==> config.mk <==
export PLATFORM = asap7
export DESIGN_NAME = spr_window_gen
export DESIGN_NICKNAME = d
export VERILOG_FILES = /design/src/rtl/spr_window_gen.sv
export SDC_FILE = /design/constraint.sdc
export NUM_CORES = 1
export LEC_CHECK = 0
export ABC_AREA = 0
export ABC_CLOCK_PERIOD_IN_PS = 1115
export BUFFER_PORTS_ARGS = -buffer_cell BUFx2_ASAP7_75t_R
export CORE_MARGIN = 1
export CORE_UTILIZATION = 45
export CORNER = WC
export DETAILED_ROUTE_END_ITERATION = 8
export HOLD_SLACK_MARGIN = 10.0
export MAX_ROUTING_LAYER = M5
export PLACE_DENSITY = 0.73
export SLEW_MARGIN = 20
export SYNTH_ARGS = -nofsm -noshare
export SYNTH_HDL_FRONTEND = slang
export SYNTH_SLANG_ARGS = --single-unit
==> constraint.sdc <==
# times in ps, capacitances in fF
create_clock -name clk -period 1115 [get_ports clk]
set_clock_uncertainty 5 [all_clocks]
set_input_delay 223 -clock clk [delete_from_list [all_inputs] [get_ports clk]]
set_output_delay 223 -clock clk [all_outputs]
set_load 3 [all_outputs]
==> src/rtl/spr_window_gen.sv <==
// Sliding-window generator: emits each input group with PAD neighbours per side.
// Line edges are filled per the frame-latched pad mode; also line parity and DE delay.
module spr_window_gen #(
  parameter int PPC    = 4,
  parameter int DW     = 11,
  parameter int NCH    = 3,
  parameter int PAD    = 1,
  parameter int DE_DLY = 20
) (
  input  logic                          clk,
  input  logic                          rst,
  input  logic                          i_hs,
  input  logic                          i_vs,
  input  logic                          i_de,
  input  logic [PPC*NCH*DW-1:0]         i_data,
  input  logic [1:0]                    i_pad_mode,
  output logic                          o_valid,
  output logic [(PPC+2*PAD)*NCH*DW-1:0] o_window,
  output logic                          o_first,
  output logic                          o_last,
  output logic                          o_odd_line,
  output logic [DE_DLY-1:0]             o_de_dly
);

  localparam int PW = NCH * DW;
  localparam int NS = PPC + 2 * PAD;

  generate
    if (PAD < 1 || PAD > PPC - 1) begin : g_bad_pad
      $error("spr_window_gen: PAD must be in 1..PPC-1");
    end
    if (DE_DLY < 1) begin : g_bad_dly
      $error("spr_window_gen: DE_DLY must be >= 1");
    end
  endgenerate

  typedef enum logic [1:0] {
    IDLE = 2'd0,
    FILL = 2'd1,
    RUN  = 2'd2
  } state_t;

  state_t state, state_nxt;

  logic [PPC-1:0][PW-1:0] in_px;
  logic [PPC-1:0][PW-1:0] cur;
  logic [PAD-1:0][PW-1:0] prev;
  logic [NS-1:0][PW-1:0]  win_q;
  logic [NS-1:0][PW-1:0]  win_nxt;
  logic [1:0]             mode_q;
  logic                   first_pend;
  logic                   clr;
  logic                   emit;
  logic                   flush;
  logic                   load;

  assign in_px    = i_data;
  assign o_window = win_q;
  assign clr      = !i_vs || !i_hs;

  always_ff @(posedge clk) begin
    if (rst) begin
      state <= IDLE;
    end else begin
      state <= state_nxt;
    end
  end

  always_comb begin
    state_nxt = state;
    emit      = 1'b0;
    flush     = 1'b0;
    load      = 1'b0;
    unique case (state)
      IDLE: begin
        if (i_de) begin
          load      = 1'b1;
          state_nxt = FILL;
        end
      end
      FILL, RUN: begin
        emit = 1'b1;
        if (i_de) begin
          load      = 1'b1;
          state_nxt = RUN;
        end else begin
          flush     = 1'b1;
          state_nxt = IDLE;
        end
      end
      default: state_nxt = IDLE;
    endcase
    if (clr) begin
      state_nxt = IDLE;
    end
  end

  // Mirror mode skips the edge pixel itself, hence PAD-j / PPC-2-j.
  always_comb begin
    win_nxt = '0;
    for (int s = 0; s < PPC; s++) begin
      win_nxt[PAD+s] = cur[s];
    end
    for (int j = 0; j < PAD; j++) begin
      if (!first_pend) begin
        win_nxt[j] = prev[j];
      end else begin
        unique case (1'b1)
          (mode_q == 2'd0): win_nxt[j] = '0;
          (mode_q == 2'd2): win_nxt[j] = cur[PAD-j];
          default:          win_nxt[j] = cur[0];
        endcase
      end
      if (!flush) begin
        win_nxt[PAD+PPC+j] = in_px[j];
      end else begin
        unique case (1'b1)
          (mode_q == 2'd0): win_nxt[PAD+PPC+j] = '0;
          (mode_q == 2'd2): win_nxt[PAD+PPC+j] = cur[PPC-2-j];
          default:          win_nxt[PAD+PPC+j] = cur[PPC-1];
        endcase
      end
    end
  end

  always_ff @(posedge clk) begin
    if (rst) begin
      cur        <= '0;
      prev       <= '0;
      win_q      <= '0;
      mode_q     <= '0;
      first_pend <= 1'b0;
      o_valid    <= 1'b0;
      o_first    <= 1'b0;
      o_last     <= 1'b0;
      o_odd_line <= 1'b0;
      o_de_dly   <= '0;
    end else begin
      if (!i_vs) begin
        mode_q <= i_pad_mode;
      end
      if (clr) begin
        cur        <= '0;
        prev       <= '0;
        first_pend <= 1'b0;
        o_valid    <= 1'b0;
        o_first    <= 1'b0;
        o_last     <= 1'b0;
        o_de_dly   <= '0;
        if (!i_vs) begin
          o_odd_line <= 1'b0;
        end
      end else begin
        o_de_dly[0] <= i_de;
        for (int k = 1; k < DE_DLY; k++) begin
          o_de_dly[k] <= o_de_dly[k-1];
        end
        o_valid <= emit;
        if (emit) begin
          win_q   <= win_nxt;
          o_first <= first_pend;
          o_last  <= flush;
        end
        if (flush) begin
          o_odd_line <= !o_odd_line;
        end
        if (emit && !flush) begin
          prev <= cur[PPC-1:PPC-PAD];
        end
        if (load) begin
          cur        <= in_px;
          first_pend <= (state == IDLE);
        end
      end
    end
  end

endmodule
==> flow_summary.json, run 1 <==
{
  "cts_sinks": 392,
  "grt_use_total": 0.129,
  "yosysWarningCount": 1,
  "n_antenna_cell": 0,
  "cts_buffer_depth": 3,
  "dr_wl_m4_um": 587,
  "numCtsBuffers": 23,
  "design.core.area_um2": 583,
  "crit_path_max_fanout": 74,
  "timing.fmax_mhz": 1510,
  "cts_post_setup_buffers_inserted": 0,
  "synth_fp_nets": 2281,
  "drtPass1Iterations": 4,
  "wl_m2_um": 2570,
  "n_fill_cell": 2809,
  "min_path_type": "flip-flop to flip-flop",
  "avgSynthCellArea_um2": 0.124,
  "overflow": 0,
  "io_buffers": 360,
  "wire_per_inst_um": 2.66,
  "startpoint": "i_de",
  "drive_above_1_share": 0.421,
  "power_density_nw_per_um2": 2350,
  "post-route-period-util": 0.594,
  "tightest_slew_ps": 264,
  "syn-instance-count": 2142,
  "internal-power_uw": 479,
  "yosysSeqAreaShare": 0.431,
  "die_area_um2": 690,
  "power_switching_share": 0.238,
  "pwr-share-clk": 0.381,
  "clock-root-buffer": "BUFx8",
  "fin_nets": 2176,
  "drc": 0,
  "slew-limit-headroom": 0.176,
  "htreeDepth": 1,
  "vias_per_cell": 7.57,
  "gp_congestion": 0.617,
  "regArea_um2": 114,
  "critPathSlowestCell": "OR2x2",
  "comb_power_share": 0.079,
  "setup-tns-final_ps": 0,
  "arrival_ps": 773,
  "routed_wl_um": 5930,
  "ant_nets": 0,
  "peakVddDrop_mv": 1.06,
  "min_from": "o_de_dly[8]",
  "worstSetupPathType": "input port to flip-flop",
  "cap_violations": 0,
  "p_seq_frac": 0.539,
  "dr.first_iter.drc_count": 458,
  "max_stage_delay_ps": 141,
  "syn_area_um2": 265,
  "grt_pass1_wl_um": 8720,
  "worstPathCellList": "BUFx2 > INVx2 > OR2x2 > BUFx5 > NAND2x1 > OA211x2",
  "leakagePower_uw": 3.68,
  "hold_viol": 0,
  "yosysUniqueCellTypes": 23,
  "io_pins": 361,
  "critPathRequiredTime_ps": 1225,
  "die_w_um": 26.3,
  "placed_area_um2": 258,
  "dp_hpwl_um": 4380,
  "start_kind": "input port",
  "grt_pass1_vias": 15055,
  "stdcell_area_um2": 270,
  "clk_latency_ps": 134,
  "switchingPower_uw": 151,
  "multi_input_area_um2": 98.8,
  "cts_resized": 0,
  "ys_dominant_reg_cell": "DFFHQNx1",
  "endpoint_kind": "flip-flop",
  "rsz0062_at_grt": "no",
  "postCtsHoldBufs": 0,
  "async_flop_share": 0,
  "wl_m3_um": 2530,
  "cts_tree": "built",
  "drv_slew": 0,
  "period_minus_slack_ps": 662,
  "initial_core_util": 0.455,
  "r2r_slack_ps": 517,
  "vias": 16894,
  "setup_viol": 0,
  "cts.clk_slew.worst_paths_ps": 24,
  "fp-row-count": 89,
  "timing.rr.start": "mode_q[1]",
  "area.growth.synth_to_final_pct": 1.69,
  "grt_max_degree": 101,
  "ys_seq_elements": 392,
  "status": "finished, final reports clean",
  "dieHeight_um": 26.3
}
state kept, by name (all words and copies together) (netlist names):
signal	count
state	2
cur	132
mode_q	2
o_valid	1
o_odd_line	1
o_last	1
o_first	1
first_pend	1
o_window	198
o_de_dly	20
prev	33
logic make-up (layout without fill, tap and decap cells):
kind of cell / after synthesis / count (layout) / share of synthesized area
buf+inv: 779 / 690 / 0.196
xor+xnor: 1 / 1 / 0.000605
simple gates: 437 / 437 / 0.145
compound gates: 533 / 533 / 0.227
flops: 392 / 392 / 0.431
layer usage:
metal / GRT usage / vias to the layer above / part of all wire
M6: - / 0 / 0
M1: - / 6459 / -
M3: 0.176 / 1072 / 0.43
M2: 0.254 / 9124 / 0.43
M5: 0.0239 / 0 / 0.040
M7: - / - / 0
M4: 0.0321 / 239 / 0.099
cell type report:
type                            count  share of cell area
Clock buffer                       29              0.0295
Clock inverter                     12             0.00600
Inverter                          261              0.0427
Multi-Input combinational cell    971               0.366
Tap cell                          178              0.0193
Timing Repair Buffer              388               0.112
Sequential cell                   392               0.424
stage by stage:
stage                      util  power [uW]  worst slack (ps)  std cells  hold slack [ps]
final                     0.463         634               453       2231             85.5
after global placement    0.443         402               340       2183             89.2
after detailed placement  0.444         403               333       2185             89.8
after CTS                 0.460         636               470       2226             86.0
after global routing      0.463         648               443       2231             88.5
after floorplan               -         394               563       2142             85.9
critical path, delay by kind of cell:
kind	cells	cell delay, ps
and+or+nand+nor	2	172
AOI/OAI and AO/OA	1	67
buffers and inverters	3	248
path summary, 6_finish.rpt:
path | to | depth (start not counted)
hold reg to reg | o_de_dly[9] | 2
hold / removal | o_de_dly[9] | 2
setup reg to reg | o_window[8] | 5
setup / recovery | cur[78] | 6
synth_stat cells, drive strengths merged, types with 3 or more instances:
library cell | instances | area share
OR2 | 5 | 0.0016
NAND2 | 365 | 0.12
AND2 | 23 | 0.0078
BUF | 518 | 0.15
NOR2 | 33 | 0.011
AND3 | 7 | 0.0023
INV | 261 | 0.043
AO21 | 33 | 0.011
OA21 | 66 | 0.025
AO32 | 64 | 0.028
OR3 | 3 | 0.00099
OA211 | 334 | 0.15
DFFHQN | 392 | 0.43
OAI21 | 34 | 0.015
power groups by stage:
stage	registers (uW)	logic, uW	clock network (uW)
2_1_floorplan	351	43.6	0
3_3_place_gp	353	49.2	0
3_5_place_dp	353	49.8	0
4_1_cts	342	49.9	244
5_1_grt	342	52.6	253
6_report	342	50.2	242
cells in the final DEF, fill, tap and decap left out:
| master | netlist | final |
|---|---|---|
| DFFHQNx1 | 392 | 389 |
| BUFx2 | 423 | 369 |
| NAND2x1 | 365 | 365 |
| OA211x2 | 334 | 334 |
| INVx1 | 260 | 257 |
| OA21x2 | 66 | 66 |
| AO32x1 | 64 | 64 |
| OAI21x1 | 34 | 34 |
| AO21x1 | 33 | 33 |
| NOR2x1 | 33 | 33 |
| BUFx16f | 0 | 23 |
| AND2x2 | 22 | 22 |
| AND3x1 | 7 | 7 |
| BUFx5 | 0 | 7 |
| OR2x2 | 5 | 5 |
| INVx5 | 0 | 4 |
| BUFx10 | 0 | 4 |
| BUFx3 | 86 | 4 |
| OR3x1 | 3 | 3 |
| INVx2 | 1 | 3 |
| BUFx8 | 0 | 3 |
| INVx3 | 0 | 3 |
| INVx6 | 0 | 3 |
| BUFx6f | 1 | 3 |
| CKINVDCx5p33 | 0 | 2 |
| BUFx4f | 0 | 2 |
| DFFHQNx2 | 0 | 2 |
| AO221x1 | 1 | 1 |
| AOI21x1 | 1 | 1 |
| INVx4 | 0 | 1 |
| XOR2x2 | 1 | 1 |
| AND2x4 | 1 | 1 |
| NAND3x1 | 1 | 1 |
| BUFx12f | 8 | 1 |
| DFFHQNx3 | 0 | 1 |
| BUFx24 | 0 | 1 |
No activity file was read; power rests on OpenSTA's default activity.
==> run 2, diff against run 1 <==
Settings changed: ABC_AREA 0 to 1, ABC_CLOCK_PERIOD_IN_PS 1115 to 660.
Clock period 1115 ps to 660 ps, I/O delays scaled along.
==> flow_summary.json, run 2 <==
{
  "status": "finished, final reports clean",
  "drc": 0,
  "syn-instance-count": 1946,
  "io_buffers": 360,
  "die_area_um2": 668,
  "largest_register_ffs": 198,
  "yosysUniqueCellTypes": 31,
  "worstPathCellList": "XNOR2x2 > NOR2x2 > BUFx6f > OA21x2",
  "clock-root-buffer": "BUFx8",
  "dr_wl_m4_um": 459,
  "critPathSlowestCell": "XNOR2x2",
  "wl_m3_um": 2640,
  "drtPass1Iterations": 4,
  "drv_slew": 0,
  "routed_wl_um": 6050,
  "n_antenna_cell": 0,
  "area.growth.synth_to_final_pct": 12.3,
  "cap_violations": 0,
  "pwr-share-clk": 0.386,
  "overflow": 0,
  "post-route-util": 0.508,
  "htreeDepth": 1,
  "power_density_nw_per_um2": 3850,
  "vias": 17388,
  "p_seq_frac": 0.522,
  "fp-row-count": 88,
  "yosysSeqAreaShare": 0.447,
  "internal-power_uw": 834,
  "cts_buffer_depth": 3,
  "synth.area.top_cells": "DFFHQNx1, AOI21x1, OA21x2",
  "die_w_um": 25.8,
  "hold_slack_ps": 16.6,
  "wire_per_inst_um": 2.51,
  "grt_pass1_vias": 16096,
  "cts_tree": "built",
  "post-route-period-util": 0.807,
  "avgSynthCellArea_um2": 0.131,
  "leakagePower_uw": 3.79,
  "grt_max_degree": 78,
  "cts.clk_slew.worst_paths_ps": 26,
  "min_path_type": "input port to flip-flop",
  "arrival_ps": 634,
  "io_pins": 361,
  "wl_m2_um": 2720,
  "synth_fp_nets": 2085,
  "cts_sinks": 392,
  "async_flop_share": 0,
  "endpoint_kind": "flip-flop",
  "netlist.area_leader.share": 0.447,
  "critPathTopFamily": "XOR/XNOR gates",
  "hold_viol": 0,
  "final_cell_mix": "DFFHQNx1, BUFx2, AOI21x1",
  "setup_viol": 0,
  "clk_latency_ps": 138,
  "drive_above_1_share": 0.323,
  "synth_common_cells": "DFFHQNx1, AOI21x1, INVx1",
  "power_switching_share": 0.242,
  "timing.fmax_mhz": 1880,
  "numCtsBuffers": 23,
  "synth_top_area_cell": "DFFHQNx1",
  "dr.first_iter.drc_count": 204,
  "peakVddDrop_mv": 1.80,
  "fin_cells": 2408,
  "start_kind": "flip-flop",
  "worstSetupPathType": "flip-flop to flip-flop",
  "place_inst": 2366,
  "initial_core_util": 0.452,
  "critPathRequiredTime_ps": 761,
  "max_stage_delay_ps": 109,
  "crit_path_max_fanout": 70,
  "period_minus_slack_ps": 532,
  "yosysWarningCount": 1,
  "ys_seq_elements": 392,
  "vias_per_cell": 7.22,
  "ys_dominant_reg_cell": "DFFHQNx1",
  "final_common_cell": "DFFHQNx1",
  "yosysMostFrequentCell": "DFFHQNx1",
  "rsz0062_at_grt": "no",
  "design.core.area_um2": 566,
  "gp_congestion": 0.619,
  "switchingPower_uw": 268,
  "syn_area_um2": 256,
  "slew-limit-headroom": 0.258,
  "ant_nets": 0,
  "grt_pass1_wl_um": 9150,
  "fin_nets": 2357,
  "dieHeight_um": 25.8,
  "tightest_slew_ps": 237,
  "comb_power_share": 0.092,
  "setup-tns-final_ps": 0,
  "dp_hpwl_um": 4490,
  "grt_use_total": 0.139,
  "critPathBufInv": 1
}
run 2: cell types whose count changed in the layout (fill, tap and decap cells not counted), moves of 7 or more:
| cell | before | now |
|---|---|---|
| AOI21x1 | 1 | 361 |
| OA211x2 | 334 | 2 |
| NAND2x1 | 365 | 40 |
| OA21x2 | 66 | 236 |
| OAI21x1 | 34 | 157 |
| INVx1 | 257 | 351 |
| AO21x1 | 33 | 100 |
| AO32x1 | 64 | 0 |
| NOR2x1 | 33 | 97 |
| OR2x2 | 5 | 30 |
| AND2x2 | 22 | 2 |
| AOI211x1 | 0 | 7 |
run 2: cell type report:
cell class / instances / area [um^2]
tap: 176 / 5.13
multi-input combinational: 1044 / 111
inverter: 358 / 16.0
clock inverter: 6 / 0.860
clock buffer: 33 / 9.01
timing repair buffer: 399 / 30.8
fill: 2831 / 278
sequential: 392 / 114
run 2: worst paths after layout:
| check | start | to | slack [ps] | cells after the start |
|---|---|---|---|---|
| setup / recovery | state[1] | o_window[73] | 128 | 4 |
| hold reg to reg | o_de_dly[8] | o_de_dly[9] | 71 | 1 |
| hold / removal | i_data[129] | cur[129] | 17 | 3 |
| setup reg to reg | state[1] | o_window[73] | 128 | 4 |
run 2: repair_timing:
item	CTS	global route
hold endpoints to repair	0	1
setup buffers	0	0
hold buffers	0	1
gates resized for setup	0	0
run 2: logic make-up after synthesis:
kind of cell           share of synthesized area
flip-flops                                 0.447
XOR/XNOR                                 0.00125
buffers and inverters                      0.119
AND/OR/NAND/NOR                           0.0623
AO/OA/AOI/OAI                              0.371
run 2: worst min-delay path, stage by stage:
cell,delay [ps]
BUFx2,23
INVx1,13
AOI21x1,14
run 2: per-layer routing:
layer  share of wire  GRT usage
M5             0.038     0.0239
M6                 0          -
M3              0.44      0.195
M4             0.076     0.0245
M2              0.45      0.281
M7                 0          -
run 2: power groups by stage:
stage / clock network, uW / logic, uW / registers [uW]
2_1_floorplan: 0 / 78.4 / 594
3_3_place_gp: 0 / 100 / 596
3_5_place_dp: 0 / 101 / 596
4_1_cts: 431 / 101 / 577
5_1_grt: 447 / 107 / 577
6_report: 427 / 101 / 577
run 2: per-stage QoR:
stage | instance area [um^2] | worst slack [ps] | total power (uW)
floorplan | 256 | 248 | 672
global placement | 277 | 128 | 696
detailed placement | 277 | 125 | 697
CTS | 287 | 146 | 1110
global route | 287 | 117 | 1130
finish | 287 | 128 | 1110
==> run 3, diff against run 2 <==
Settings changed: ABC_AREA 1 to 0, ABC_CLOCK_PERIOD_IN_PS 660 to 480, PLACE_DENSITY 0.73 to 0.75.
Clock period 660 ps to 480 ps, I/O delays scaled along.
==> flow_summary.json, run 3 (synthesis gave the netlist of run 1 again) <==
{
  "dp_hpwl_um": 4520,
  "critPathSlowestCell": "DFFHQNx1",
  "final_common_cell": "BUFx2",
  "clk_latency_ps": 134,
  "leakagePower_uw": 3.82,
  "design.core.area_um2": 583,
  "die_area_um2": 690,
  "hold_viol": 0,
  "crit_path_max_fanout": 35,
  "tightest_slew_ps": 236,
  "grt_use_total": 0.132,
  "peakVddDrop_mv": 2.47,
  "worstPathCellList": "XOR2x2 > AND3x1 > BUFx6f > BUFx4f > NAND2x1 > OA211x2",
  "cts_sinks": 392,
  "routed_wl_um": 6100,
  "drive_above_1_share": 0.461,
  "cap_violations": 0,
  "htreeDepth": 1,
  "io_buffers": 360,
  "n_antenna_cell": 0,
  "period_minus_slack_ps": 456,
  "grt_max_degree": 91,
  "setup_viol": 0,
  "critPathBufInv": 2,
  "place_inst": 2217,
  "area.growth.synth_to_final_pct": 5.74,
  "timing.fmax_mhz": 2190,
  "status": "finished, final reports clean",
  "die_w_um": 26.3,
  "cts_buffer_depth": 3,
  "vias_per_cell": 7.37,
  "initial_core_util": 0.455,
  "dieHeight_um": 26.3,
  "critPathTopFamily": "buffers and inverters",
  "stdcell_area_um2": 280,
  "max_stage_delay_ps": 99,
  "overflow": 0,
  "final_cell_mix": "BUFx2, DFFHQNx1, NAND2x1",
  "grt_pass1_vias": 15790,
  "grt_pass1_wl_um": 9010,
  "drc": 0,
  "numCtsBuffers": 23,
  "largest_register_ffs": 198,
  "worstSetupPathType": "flip-flop to flip-flop",
  "critPathRequiredTime_ps": 592,
  "setup-tns-final_ps": 0,
  "finalPower_uw": 1480,
  "post-route-period-util": 0.950,
  "arrival_ps": 568,
  "fp-row-count": 89,
  "slew-limit-headroom": 0.264,
  "drtPass1Iterations": 6,
  "drv_slew": 0,
  "start_kind": "flip-flop",
  "fin_cells": 2384,
  "cts.clk_slew.worst_paths_ps": 24,
  "clock-root-buffer": "BUFx8",
  "gp_congestion": 0.668,
  "min_path_type": "input port to flip-flop",
  "endpoint_kind": "flip-flop",
  "dr.first_iter.drc_count": 559,
  "vias": 17565,
  "placed_area_um2": 262,
  "cts_tree": "built",
  "io_pins": 361,
  "ant_nets": 0,
  "rsz0062_at_grt": "no",
  "wire_per_inst_um": 2.56,
  "fin_nets": 2332,
  "power_density_nw_per_um2": 5270
}
## run 3: cell types whose count changed in the layout (fill, tap and decap cells not counted), moves of 25 or more
cell	previous run	this run
NOR2x1	97	33
AO21x1	100	33
OAI21x1	157	34
OA21x2	236	66
OA211x2	2	334
NAND2x1	40	365
BUFx2	373	512
OR2x2	30	5
INVx1	351	257
AO32x1	0	64
AOI21x1	361	1
## run 3: worst paths after layout
kind	from	slack, ps	cells after the start	end
worst max-delay path	state[0]	24	6	o_window[77]
worst min-delay path	i_data[4]	18	2	cur[4]
worst max register to register	state[0]	24	6	o_window[77]
worst min register to register	o_de_dly[13]	88	2	o_de_dly[14]
## run 3: through the flow
stage           util  setup WS [ps]  hold WS (ps)
6_report       0.481           23.8          17.8
4_1_cts        0.480           12.5          10.3
2_1_floorplan      -           55.1          85.9
3_5_place_dp   0.449           27.9          90.3
3_3_place_gp   0.449           33.8          89.2
5_1_grt        0.481           5.82          9.14
## run 3: timing repair
item | in CTS | in global routing
endpoints found under the setup margin | 0 | 13
setup buffers | 0 | 0
resized for setup | 0 | 1
hold buffers | 121 | 6
endpoints found under the hold margin | 122 | 6
## run 3: power breakdown
group	switching (uW)	internal, uW	total (uW)	leakage (uW)
Combinational	67.8	62.0	133	2.63
Clock	258	295	554	0.187
Sequential	10.5	779	790	0.999
Total	337	1140	1480	3.82
## run 3: layout make-up
class,instances,area (um^2)
multi-input cells,971,98.8
repair buffers,544,41.6
flip-flops and latches,392,114
fillers,2673,302
clock buffers,35,8.66
clock inverters,3,0.248
well taps,178,5.19
inverters,261,11.5
## run 3: routing by layer
layer / GRT usage / up-vias / share of wire / wire (um)
M1: - / 6768 / - / -
M2: 0.260 / 9458 / 0.43 / 2620
M3: 0.183 / 1109 / 0.44 / 2650
M4: 0.0276 / 230 / 0.092 / 561
M5: 0.0290 / 0 / 0.043 / 263
M6: - / 0 / 0 / 0
M7: - / - / 0 / 0
